### config.mk
export PLATFORM = asap7
export DESIGN_NAME = uart_core
export DESIGN_NICKNAME = d
export VERILOG_FILES = /design/src/rtl/uart_core.sv
export SDC_FILE = /design/constraint.sdc
export NUM_CORES = 1
export LEC_CHECK = 0
export BUFFER_PORTS_ARGS = -buffer_cell BUFx4_ASAP7_75t_R
export CAP_MARGIN = 0
export CELL_PAD_IN_SITES_DETAIL_PLACEMENT = 0
export CELL_PAD_IN_SITES_GLOBAL_PLACEMENT = 2
export CORE_ASPECT_RATIO = 0.8
export CORE_MARGIN = 2.5
export CORE_UTILIZATION = 45
export CORNER = BC
export DETAILED_ROUTE_END_ITERATION = 10
export PLACE_DENSITY_LB_ADDON = 0.1
export RECOVER_POWER = 50
export SLEW_MARGIN = 20
export SYNTH_ARGS = -nofsm -noshare
export SYNTH_HDL_FRONTEND = slang
export SYNTH_SLANG_ARGS = --single-unit
### constraint.sdc
# times in ps, capacitances in fF
create_clock -name i_clk -period 480 [get_ports i_clk]
set_clock_uncertainty 5 [all_clocks]
set_input_delay 24 -clock i_clk [delete_from_list [all_inputs] [get_ports i_clk]]
set_output_delay 24 -clock i_clk [all_outputs]
set_load 5 [all_outputs]
### src/rtl/uart_core.sv
// uart_core: parametrised full-duplex UART with valid/ready handshakes and RX error reporting.
// TX and RX are independent FSMs sharing the clock; RX input is double-flop synchronised.
module uart_core #(
   parameter int DATA_BITS    = 8,
   parameter int CLKS_PER_BIT = 868,
   parameter int PARITY_MODE  = 0,
   parameter int STOP_BITS    = 1
)(
   input  logic                 i_clk,
   input  logic                 i_rst_n,
   input  logic                 i_tx_valid,
   output logic                 o_tx_ready,
   input  logic [DATA_BITS-1:0] i_tx_data,
   output logic                 o_tx,
   input  logic                 i_rx,
   output logic                 o_rx_valid,
   input  logic                 i_rx_ready,
   output logic [DATA_BITS-1:0] o_rx_data,
   output logic                 o_rx_parity_err,
   output logic                 o_rx_frame_err,
   output logic                 o_rx_overrun
);
   if (CLKS_PER_BIT < 4 || DATA_BITS < 5 || DATA_BITS > 9 || PARITY_MODE > 2 || STOP_BITS < 1 || STOP_BITS > 2) begin : g_param_chk
      $error("uart_core: illegal parameter value");
   end

   localparam int CW = $clog2(CLKS_PER_BIT);
   localparam logic [CW-1:0] BIT_END = CW'(CLKS_PER_BIT - 1);
   localparam logic [CW-1:0] HALF    = CW'(CLKS_PER_BIT / 2);
   localparam logic [3:0]    D_LAST  = 4'(DATA_BITS - 1);
   localparam logic [3:0]    S_LAST  = 4'(STOP_BITS - 1);

   typedef enum logic [2:0] {IDLE, START, DATA, PARITY, STOP} state_t;

   state_t r_tx_state, w_tx_state_nxt;
   logic [CW-1:0] r_tx_cnt;
   logic [3:0] r_tx_idx;
   logic [DATA_BITS-1:0] r_tx_shift;
   logic r_tx_par;
   logic w_tx_bit_end, w_tx_accept;

   assign w_tx_bit_end = r_tx_cnt == BIT_END;
   assign w_tx_accept  = i_tx_valid && o_tx_ready;
   // Ready in the final stop-bit cycle lets the next start bit follow with no idle gap
   assign o_tx_ready = r_tx_state == IDLE || (r_tx_state == STOP && w_tx_bit_end && r_tx_idx == S_LAST);
   assign o_tx = (r_tx_state == START) ? 1'b0 : (r_tx_state == DATA) ? r_tx_shift[0] :
                 (r_tx_state == PARITY) ? r_tx_par : 1'b1;

   always_ff @(posedge i_clk or negedge i_rst_n)
      if (!i_rst_n) r_tx_state <= IDLE;
      else          r_tx_state <= w_tx_state_nxt;

   always_comb begin
      w_tx_state_nxt = r_tx_state;
      case (r_tx_state)
         IDLE:    if (w_tx_accept) w_tx_state_nxt = START;
         START:   if (w_tx_bit_end) w_tx_state_nxt = DATA;
         DATA:    if (w_tx_bit_end && r_tx_idx == D_LAST) w_tx_state_nxt = (PARITY_MODE != 0) ? PARITY : STOP;
         PARITY:  if (w_tx_bit_end) w_tx_state_nxt = STOP;
         default: if (o_tx_ready) w_tx_state_nxt = i_tx_valid ? START : IDLE;
      endcase
   end

   always_ff @(posedge i_clk or negedge i_rst_n)
      if (!i_rst_n) begin
         r_tx_cnt   <= '0;
         r_tx_idx   <= '0;
         r_tx_shift <= '0;
         r_tx_par   <= 1'b0;
      end else begin
         r_tx_cnt <= (r_tx_state == IDLE || w_tx_bit_end) ? '0 : r_tx_cnt + 1'b1;
         if (w_tx_accept) begin
            r_tx_shift <= i_tx_data;
            r_tx_par   <= ^i_tx_data ^ (PARITY_MODE == 2);
         end else if (r_tx_state == DATA && w_tx_bit_end)
            r_tx_shift <= r_tx_shift >> 1;
         if (w_tx_bit_end) r_tx_idx <= (w_tx_state_nxt != r_tx_state) ? '0 : r_tx_idx + 1'b1;
      end

   state_t r_rx_state, w_rx_state_nxt;
   logic r_rx_s1, r_rx_s2, r_rx_prev;
   logic [CW-1:0] r_rx_cnt;
   logic [3:0] r_rx_idx;
   logic [DATA_BITS-1:0] r_rx_shift;
   logic r_rx_perr;
   logic w_rx, w_rx_sample, w_rx_done, w_rx_hs;

   assign w_rx        = r_rx_s2;
   assign w_rx_sample = (r_rx_state == START) ? r_rx_cnt == HALF : r_rx_cnt == BIT_END;
   assign w_rx_done   = r_rx_state == STOP && w_rx_sample;
   assign w_rx_hs     = o_rx_valid && i_rx_ready;

   always_ff @(posedge i_clk or negedge i_rst_n)
      if (!i_rst_n) r_rx_state <= IDLE;
      else          r_rx_state <= w_rx_state_nxt;

   // Edge detect needs a high-then-low pair, so a held-low break line cannot re-trigger
   always_comb begin
      w_rx_state_nxt = r_rx_state;
      case (r_rx_state)
         IDLE:    if (r_rx_prev && !w_rx) w_rx_state_nxt = START;
         START:   if (w_rx_sample) w_rx_state_nxt = w_rx ? IDLE : DATA;
         DATA:    if (w_rx_sample && r_rx_idx == D_LAST) w_rx_state_nxt = (PARITY_MODE != 0) ? PARITY : STOP;
         PARITY:  if (w_rx_sample) w_rx_state_nxt = STOP;
         default: if (w_rx_sample) w_rx_state_nxt = IDLE;
      endcase
   end

   always_ff @(posedge i_clk or negedge i_rst_n)
      if (!i_rst_n) begin
         r_rx_s1         <= 1'b1;
         r_rx_s2         <= 1'b1;
         r_rx_prev       <= 1'b1;
         r_rx_cnt        <= '0;
         r_rx_idx        <= '0;
         r_rx_shift      <= '0;
         r_rx_perr       <= 1'b0;
         o_rx_valid      <= 1'b0;
         o_rx_data       <= '0;
         o_rx_parity_err <= 1'b0;
         o_rx_frame_err  <= 1'b0;
         o_rx_overrun    <= 1'b0;
      end else begin
         r_rx_s1   <= i_rx;
         r_rx_s2   <= r_rx_s1;
         r_rx_prev <= r_rx_s2;
         r_rx_cnt  <= (r_rx_state == IDLE || w_rx_sample) ? '0 : r_rx_cnt + 1'b1;
         if (w_rx_sample) r_rx_idx <= (w_rx_state_nxt != r_rx_state) ? '0 : r_rx_idx + 1'b1;
         if (r_rx_state == DATA && w_rx_sample) r_rx_shift <= {w_rx, r_rx_shift[DATA_BITS-1:1]};
         if (r_rx_state == PARITY && w_rx_sample) r_rx_perr <= ^r_rx_shift ^ w_rx ^ (PARITY_MODE == 2);
         if (w_rx_done && (!o_rx_valid || w_rx_hs)) begin
            o_rx_valid      <= 1'b1;
            o_rx_data       <= r_rx_shift;
            o_rx_parity_err <= (PARITY_MODE != 0) && r_rx_perr;
            o_rx_frame_err  <= !w_rx;
         end else if (w_rx_hs)
            o_rx_valid <= 1'b0;
         o_rx_overrun <= !w_rx_hs && (o_rx_overrun || (w_rx_done && o_rx_valid));
      end
endmodule

==> impl_metrics.tcl, run 1 <==
set metrics [dict create \
    r2r-start "r_rx_cnt[0]$_DFF_PN0_" \
    hold_depth 3 \
    grt_usage_pct 4.56 \
    die_area_sq_um 239 \
    place_area_sq_um 54.9 \
    drive_above_1_share_pct 27.1 \
    end_kind "flip-flop" \
    clkPwrFrac_pct 31.1 \
    slowest_stage "DFFASRHQNx1" \
    die_w_um 16.7 \
    power.leakage_nw 29.3 \
    synth.ff_latch_count 65 \
    clock_path_buffers 2 \
    place_hpwl_um 626 \
    grt_max_degree 66 \
    postCtsSetupBuffers 0 \
    root_buffer "BUFx4" \
    cp_common_cell "OR3x1" \
    syn2layout_area_growth_pct 17.9 \
    vias 3188 \
    synth_area_leader_cell "DFFASRHQNx1" \
    setup_viol 0 \
    hp-start "i_tx_data[6]" \
    combPwrFrac_pct 23.7 \
    timing_hold_violations_final 0 \
    wl_per_cell_um 1.74 \
    drt_iter0_drc 86 \
    via_per_inst 6.45 \
    crit_required_ps 506 \
    postCtsHoldBufs 14 \
    drc 0 \
    ir_drop_mv 2.36 \
    min_period_over_period_pct 52.6 \
    wl_um 862 \
    status "finished, final reports clean" \
    clock_latency_ps 46 \
    clkTransAtPathRegs_ps 15 \
    r2r_slack_ps 228 \
    fin_crit_ps 252 \
    critPathMaxFanout 22 \
    relSlewSlack_pct 25.2 \
    route.antenna.remaining_nets 0 \
    start_util_pct 47.3 \
    worstPathCellList "OR4x2 > OR3x1 > AO21x2 > OR3x1 > AOI21x1" \
    synth_top_area_share_pct 50.4 \
    synth_seq_area_share_pct 50.4 \
    syn_inst 324 \
    r2r.worst_path.cells 5 \
    intPower_uw 323 \
    fillCellCount 552 \
    drt-m2-wl_um 364 \
    worstMarginPinSlew_ps 239 \
    cts_sinks 65 \
    startpoint_type "flip-flop" \
    gp_congestion 0.535 \
    yosysWarnings 1 \
    fin_ws_ps 228 \
    cp.arrival_ps 279 \
    antennaDiodeCount 0 \
    cts_made_buffers 9 \
    cpLargestDelayFamily "simple AND/OR/NAND/NOR gates" \
    syn-cell-area_sq_um 48.9 \
    fmax_mhz 3960 \
    fin_area_sq_um 57.6 \
    rsz0062_at_grt "no" \
    switching_power_uw 150 \
    synth.avg_cell_area_sq_um 0.151 \
    fin_util_pct 55.7 \
    dr_wl_m3_um 399 \
    grt_overflow 0 \
    num_rows 33 \
    sequentialPowerShare_pct 45.2 \
    r2r-end "r_rx_shift[5]$_DFFE_PN0P_" \
    htreeDepth 3 \
    synth_cell_types 37 \
    cts.repair.resized 0 \
    swShare_pct 31.7 \
    nNetsFinal 437 \
    hold_path.class "input pin to flip-flop" \
    hold_end "r_tx_shift[6]$_DFFE_PN0P_" \
    wl_m4_um 82 \
    path_class "flip-flop to flip-flop" \
    grt_pass1_wl_um 1440 \
    ioPinCount 27 \
    die_h_um 14.3 \
    io_buffers 25 \
    slew_viol_final 0 \
    cts_tree "done" \
    maxCapViolations 0 \
    yosys-top-cells-area "DFFASRHQNx1 (50%), AND3x1 (4.3%), AOI21x1 (4.3%), NAND2x1 (4.1%), INVx1 (3.3%)" \
    p_per_area_nw_per_um2 8220 \
    place_ws_ps 233 \
    core_area_sq_um 103 \
    grt_pass1_vias 2847 \
    tns_ps 0 \
    cp.buffers_inverters 0 \
    dr.pass1.iters 3 \
    slowest_delay_ps 59 \
]
worst min-delay path, cell delays in order:
cell	delay, ps
BUFx2	10
BUFx4	18
AO21x1	15
sequential cells by signal, indices dropped and copies added (netlist names), 3 cells and up:
register,cells
r_tx_idx,4
r_tx_shift,8
r_rx_cnt,10
o_rx_data,8
r_tx_state,3
r_tx_cnt,10
r_rx_idx,4
r_rx_state,3
r_rx_shift,8
cells in the final DEF, fill, tap and decap left out, types with 8 or more instances in the layout:
cell type	instances
AND2x2	10
AND3x1	24
AND4x1	12
AO21x1	17
AOI21x1	18
BUFx2	17
BUFx4	33
DFFASRHQNx1	65
INVx1	37
NAND2x1	23
OA211x2	11
OA21x2	12
OAI21x1	11
OR2x2	8
OR3x1	17
TIEHIx1	65
XNOR2x2	9
synthesized netlist by cell type:
library cell,number
AO21x1,17
OAI22x1,1
AND4x2,1
TIEHIx1,1
OR3x4,2
AO21x2,1
NAND3x1,2
OR5x1,1
AO32x1,1
XNOR2x2,9
AOI21x1,18
OR3x1,17
BUFx3,2
DFFASRHQNx1,65
AOI211x1,1
NOR2x1,6
XNOR2x1,1
OA21x2,12
AOI22x1,1
OA211x2,11
OAI21x1,11
AND3x1,24
TIELOx1,1
AND2x2,10
AND4x1,12
AND2x4,1
BUFx6f,2
AO221x1,1
XOR2x2,3
NOR3x1,1
INVx1,37
OR2x2,8
OR4x1,6
OR4x2,2
NAND2x1,23
OR3x2,1
BUFx2,11
metal layers:
metal / part of all wire, % / global-route usage [%] / up-vias
M3: 46 / 8.04 / 148
M7: 0 / 0 / -
M2: 42 / 11.0 / 1782
M5: 1.9 / 1.02 / 0
M1: - / - / 1237
M4: 9.5 / 2.35 / 21
M6: 0 / 0 / 0
cell type report:
type / instances / area (sq um) / area share, %
multi-input cells: 205 / 21.3 / 36.9
clock buffers: 13 / 1.52 / 2.63
well taps: 66 / 1.92 / 3.34
tie cells: 66 / 2.89 / 5.01
clock inverters: 2 / 0.146 / 0.253
repair buffers: 40 / 3.62 / 6.27
inverters: 37 / 1.62 / 2.81
flip-flops and latches: 65 / 24.6 / 42.7
stage by stage:
| step | hold slack [ps] | instances | total power, mW |
|---|---|---|---|
| after global placement | 25.3 | 464 | 0.327 |
| after global routing | 0.791 | 494 | 0.491 |
| final | 3.29 | 494 | 0.474 |
| after detailed placement | 25.4 | 464 | 0.327 |
| after floorplan | -6.79 | 388 | 0.314 |
| after CTS | 2.07 | 493 | 0.477 |
power by group through the flow:
| stage | logic, mW | clock network [mW] | registers [mW] |
|---|---|---|---|
| after floorplan | 0.102 | 0 | 0.212 |
| after global placement | 0.109 | 0 | 0.218 |
| after detailed placement | 0.109 | 0 | 0.218 |
| after CTS | 0.112 | 0.150 | 0.214 |
| after global routing | 0.118 | 0.156 | 0.217 |
| final | 0.112 | 0.147 | 0.214 |
worst max path at each step:
stage / cells after the start / endpoint / slack (ps) / startpoint
after floorplan: 7 / r_rx_cnt[9]$_DFF_PN0_ / 256 / r_rx_cnt[0]$_DFF_PN0_
after global placement: 5 / r_rx_shift[3]$_DFFE_PN0P_ / 238 / r_rx_cnt[0]$_DFF_PN0_
after detailed placement: 5 / r_rx_shift[5]$_DFFE_PN0P_ / 233 / r_rx_cnt[0]$_DFF_PN0_
after CTS: 5 / r_rx_shift[4]$_DFFE_PN0P_ / 231 / r_rx_cnt[0]$_DFF_PN0_
after global routing: 6 / r_rx_shift[4]$_DFFE_PN0P_ / 220 / r_rx_cnt[7]$_DFF_PN0_
final: 5 / r_rx_shift[5]$_DFFE_PN0P_ / 228 / r_rx_cnt[0]$_DFF_PN0_
logic make-up (layout without fill, tap and decap cells):
group | after synthesis | after routing | synth area share (%)
buffers and inverters | 52 | 92 | 5.90
AOI/OAI and AO/OA | 75 | 75 | 16.8
other | 2 | 66 | 0.179
DFF | 65 | 65 | 50.4
and+or+nand+nor | 117 | 117 | 22.5
xor gates and xnor gates | 13 | 13 | 4.29
Power figures use the tool's default switching activity.
==> run 2: changes to the inputs <==
Settings changed: ABC_AREA set to 1, CORE_UTILIZATION 45 to 38.
Clock period 480 ps to 230 ps, I/O delays scaled along.
==> impl_metrics.tcl, run 2 <==
set metrics [dict create \
    synth_cell_types 37 \
    wl_um 1030 \
    place_hpwl_um 740 \
    yosys-top-cells-area "DFFASRHQNx1 (43%), NAND2x1 (7.6%), NOR2x1 (6.7%), AND3x1 (5.0%), INVx1 (4.5%)" \
    clkTransAtPathRegs_ps 16 \
    die_h_um 16.0 \
    ioPinCount 27 \
    synth_area_leader_cell "DFFASRHQNx1" \
    critPathMaxFanout 5 \
    synth_seq_area_share_pct 42.9 \
    drt_iter0_drc 97 \
    path_class "flip-flop to output pin" \
    vias 3814 \
    rsz0062_at_grt "no" \
    syn_inst 416 \
    io_buffers 25 \
    slew_viol_final 0 \
    min_period_over_period_pct 95.7 \
    end_kind "output pin" \
    r2r.worst_path.cells 9 \
    gp_congestion 0.534 \
    grt_usage_pct 4.42 \
    clock_latency_ps 46 \
    relSlewSlack_pct 39.6 \
    cp.arrival_ps 204 \
    drc 0 \
    num_rows 39 \
    synth.avg_cell_area_sq_um 0.138 \
    grt_max_degree 54 \
    status "finished, final reports clean" \
    htreeDepth 3 \
    startpoint_type "flip-flop" \
    r2r_slack_ps 11 \
    timing_hold_violations_final 0 \
    synth.ff_latch_count 65 \
    die_area_sq_um 300 \
    antennaDiodeCount 0 \
    wl_per_cell_um 1.60 \
    grt_pass1_vias 3613 \
    grt-busiest-layer "M2" \
    fmax_mhz 4540 \
    synth_common_cells "DFFASRHQNx1 (65), INVx1 (59), NAND2x1 (50)" \
    yosysMostFrequentCell "DFFASRHQNx1" \
    drive_above_1_share_pct 29.3 \
    fin_crit_ps 220 \
    fin_util_pct 49.1 \
    dp.cells 593 \
    cts_tree "done" \
    nNetsFinal 580 \
    tns_ps 0 \
    finalHoldWorstSlack_ps 7.14 \
    dr.pass1.iters 3 \
    root_buffer "BUFx4" \
    setup_viol 0 \
    crit_required_ps 214 \
    instances_no_fill 648 \
    syn2layout_area_growth_pct 22.9 \
    syn-cell-area_sq_um 57.4 \
    top_regs "r_rx_cnt x10, r_tx_cnt x10" \
    clock_path_buffers 2 \
    grt_overflow 0 \
    layout_common_cells "DFFASRHQNx1 (65), TIEHIx1 (65), INVx1 (59)" \
    synth-main-ff-cell "DFFASRHQNx1" \
    core_area_sq_um 144 \
    grtUsagem2_pct 11.1 \
    start_util_pct 39.9 \
    use_m4_pct 1.60 \
    grtUsagem3_pct 7.73 \
    die_w_um 18.7 \
    fillCellCount 808 \
    postSynth.asyncResetShare_pct 100 \
    via_per_inst 5.89 \
    route.antenna.remaining_nets 0 \
    cts_sinks 65 \
    p_per_area_nw_per_um2 12500 \
    cts_made_buffers 9 \
    worstMarginPinSlew_ps 193 \
    hold_path.class "input pin to async pin" \
    yosysWarnings 1 \
    power.leakage_nw 41.2 \
    maxCapViolations 0 \
    ir_drop_mv 4.90 \
    r2r-start "r_tx_cnt[6]$_DFF_PN0_" \
    r2r-end "r_tx_shift[3]$_DFFE_PN0P_" \
    grt_pass1_wl_um 1750 \
    synth_top_area_share_pct 42.9 \
]
==> run 2: changes by cell type after synthesis, sizes merged, moves of 7 or more <==
cell / previous run / this run
AND4: 13 / 3
NAND2: 23 / 55
AND3: 24 / 34
OR3: 20 / 1
AO21: 18 / 25
NOR2: 6 / 52
INV: 37 / 70
XNOR2: 10 / 2
NAND3: 2 / 16
OA21: 12 / 19
OA211: 11 / 0
==> run 2: how the worst max path moves through the flow <==
stage / from / end
after floorplan: r_tx_cnt[8]$_DFF_PN0_ / r_tx_shift[4]$_DFFE_PN0P_
after global placement: r_tx_cnt[6]$_DFF_PN0_ / r_tx_par$_DFFE_PN0P_
after detailed placement: r_tx_cnt[8]$_DFF_PN0_ / r_tx_par$_DFFE_PN0P_
after CTS: r_tx_state[0]$_DFF_PN0_ / o_tx
after global routing: r_tx_cnt[6]$_DFF_PN0_ / r_tx_shift[3]$_DFFE_PN0P_
final: r_tx_state[0]$_DFF_PN0_ / o_tx
==> run 2: logic make-up (layout without fill, tap and decap cells) <==
group	after synthesis	after routing	synth area share, %
other	2	66	0.152
and+or+nand+nor	179	179	31.6
buffers and inverters	79	169	7.57
DFF	65	65	42.9
AOI/OAI and AO/OA	81	81	15.0
xor gates and xnor gates	10	10	2.79
==> run 2: timing repair <==
action                                  CTS  global route
endpoints found under the hold margin    68             0
cloned                                    0             0
setup buffers                             0             3
hold buffers                             38             0
endpoints found under the setup margin    1             3
pin swaps                                 0             1
resized for setup                         1             0
==> run 2: cell type report <==
class,instances,area (sq um),area share (%)
tie cells,66,2.89,4.09
inverters,70,3.25,4.61
flip-flops and latches,65,24.6,34.9
well taps,78,2.27,3.22
clock inverters,1,0.0729,0.103
multi-input cells,270,28.4,40.3
clock buffers,13,1.79,2.54
repair buffers,85,7.23,10.2
==> run 2: critical path, cell delays in order, from the launching register on <==
cell         delay (ps)
DFFASRHQNx1          50
BUFx3                22
INVx1                17
AND3x1               27
AOI221x1             12
BUFx4                27
==> run 2: through the flow <==
step                      setup slack (ps)  power [mW]  cell area, sq um
after floorplan                       22.6       0.487              60.2
after global placement                15.6       0.523              65.6
after detailed placement              13.4       0.523              65.6
after CTS                             7.33       0.890              70.3
after global routing                  1.46       0.913              70.6
final                                 9.81       0.879              70.6
==> run 2: layer usage <==
| layer | part of all wire, % | routed length, um | up-vias |
|---|---|---|---|
| M3 | 44 | 455 | 95 |
| M4 | 4.4 | 46 | 23 |
| M1 | - | - | 1558 |
| M2 | 49 | 503 | 2138 |
| M7 | 0 | 0 | - |
| M6 | 0 | 0 | 0 |
| M5 | 2.6 | 27 | 0 |
==> run 2: power by group <==
group	internal (mW)	switching, mW
clock network	0.202	0.150
registers	0.331	0.0195
logic	0.0802	0.0964
==> run 3: changes to the inputs <==
Settings changed: CORE_MARGIN 2.5 to not set.
==> impl_metrics.tcl, run 3 (synthesized netlist as in run 2, its figures left out) <==
set metrics [dict create \
    crit_required_ps 214 \
    start_util_pct 38.8 \
    clock_latency_ps 47 \
    cts_tree "done" \
    critPathMaxFanout 5 \
    startpoint_type "flip-flop" \
    hold_end "r_tx_shift[0]$_DFFE_PN0P_" \
    grt_pass1_vias 3672 \
    grt_overflow 0 \
    ir_drop_mv 3.52 \
    nNetsFinal 584 \
    fmax_mhz 4570 \
    io_buffers 25 \
    wl_per_cell_um 1.55 \
    wl_um 1020 \
    cp.arrival_ps 202 \
    grt_pass1_wl_um 1720 \
    grt_usage_pct 6.54 \
    p_total_uw 830 \
    r2r.worst_path.cells 7 \
    slew_viol_final 0 \
    fin_area_sq_um 70.9 \
    grt_max_degree 48 \
    r2r_slack_ps 13 \
    hold_depth 5 \
    core_area_sq_um 148 \
    worstMarginPinSlew_ps 176 \
    hp-start "i_tx_valid" \
    vias 3828 \
    min_period_over_period_pct 95.2 \
    hold_path.class "input pin to flip-flop" \
    route.antenna.remaining_nets 0 \
    finalHoldWorstSlack_ps 5.53 \
    fin_crit_ps 219 \
    place_hpwl_um 718 \
    dr.pass1.iters 2 \
    slowest_stage "DFFASRHQNx1" \
    r2r-end "o_rx_data[4]$_DFFE_PN0P_" \
    antennaDiodeCount 0 \
    layout_common_cells "DFFASRHQNx1 (65), TIEHIx1 (65), INVx1 (59)" \
    rsz0062_at_grt "no" \
    end_kind "output pin" \
    ioPinCount 27 \
    timing_hold_violations_final 0 \
    cts_sinks 65 \
    slowest_delay_ps 50 \
    top_regs "r_rx_cnt x10, r_tx_cnt x10" \
    multi_input_area_sq_um 28.5 \
    worstPathCellList "BUFx3 > INVx1 > AND3x1 > AOI221x1 > BUFx4" \
    syn2layout_area_growth_pct 23.4 \
    drive_above_1_share_pct 30.2 \
    die_area_sq_um 205 \
    root_buffer "BUFx4" \
    cts_made_buffers 9 \
    drc 0 \
    clock_path_buffers 2 \
    path_class "flip-flop to output pin" \
    gp_congestion 0.528 \
    power.leakage_nw 41.8 \
    htreeDepth 3 \
    p_per_area_nw_per_um2 11700 \
    num_rows 40 \
    register_area_sq_um 24.6 \
    clkTransAtPathRegs_ps 18 \
    r2r-start "r_rx_state[2]$_DFF_PN0_" \
    tns_ps 0 \
    maxCapViolations 0 \
    setup_viol 0 \
    die_w_um 15.7 \
    die_h_um 13.0 \
    drt_iter0_drc 81 \
    fillCellCount 805 \
    status "finished, final reports clean" \
    via_per_inst 5.84 \
    relSlewSlack_pct 45.0 \
    place_area_sq_um 65.8 \
]
-- run 3: cell count changes in the layout (fill, tap and decap cells not counted), sizes merged --
cell / delta
BUF: +3
INV: +3
-- run 3: through the flow --
stage | worst slack [ps] | utilization [%] | instances
after floorplan | 22.6 | - | 480
after global placement | 16.1 | 44.4 | 596
after detailed placement | 15.0 | 44.4 | 596
after CTS | 0.252 | 47.4 | 651
after global routing | 1.87 | 47.9 | 656
final | 11.1 | 47.9 | 656
-- run 3: report_power, final --
group          total (mW)  internal (mW)  switching (mW)
registers           0.350          0.330          0.0200
logic               0.174         0.0785          0.0954
clock network       0.306          0.143           0.163
total               0.830          0.552           0.278
-- run 3: worst max-delay path, delay by kind of cell (launching register included) --
family                 cells  cell delay, ps
buffers and inverters      3              66
and+or+nand+nor            1              26
AOI/OAI and AO/OA          1              12
DFF                        1              50
-- run 3: routing by layer --
metal	routed length, um	global-route usage (%)	up-vias
M2	469	16.1	2135
M4	54	2.15	20
M6	0	0	0
M5	21	1.60	0
M1	-	-	1568
M3	475	12.3	105
M7	0	0	-
-- run 3: what timing repair did --
action,CTS,global route
setup endpoints to repair,0,6
hold buffers,39,0
resized for setup,0,2
endpoints found under the hold margin,62,0
setup buffers,0,5
-- run 3: final cells by class --
| type | instances | share of cell area (%) |
|---|---|---|
| Inverter | 70 | 4.59 |
| Timing Repair Buffer | 89 | 10.8 |
| Sequential cell | 65 | 34.8 |
| Clock inverter | 4 | 0.452 |
| Tap cell | 80 | 3.29 |
| Tie cell | 66 | 4.07 |
| Multi-Input combinational cell | 270 | 40.2 |
| Clock buffer | 12 | 1.83 |
-- run 3: worst max path at each step --
stage	cells past startpoint	slack, ps	startpoint	to
finish	5	11	r_tx_state[0]$_DFF_PN0_	o_tx
global route	5	2	r_tx_state[0]$_DFF_PN0_	o_tx
global placement	9	16	r_tx_cnt[6]$_DFF_PN0_	r_tx_par$_DFFE_PN0P_
CTS	5	0.3	r_tx_state[0]$_DFF_PN0_	o_tx
detailed placement	9	15	r_tx_cnt[6]$_DFF_PN0_	r_tx_par$_DFFE_PN0P_
floorplan	9	23	r_tx_cnt[8]$_DFF_PN0_	r_tx_shift[4]$_DFFE_PN0P_
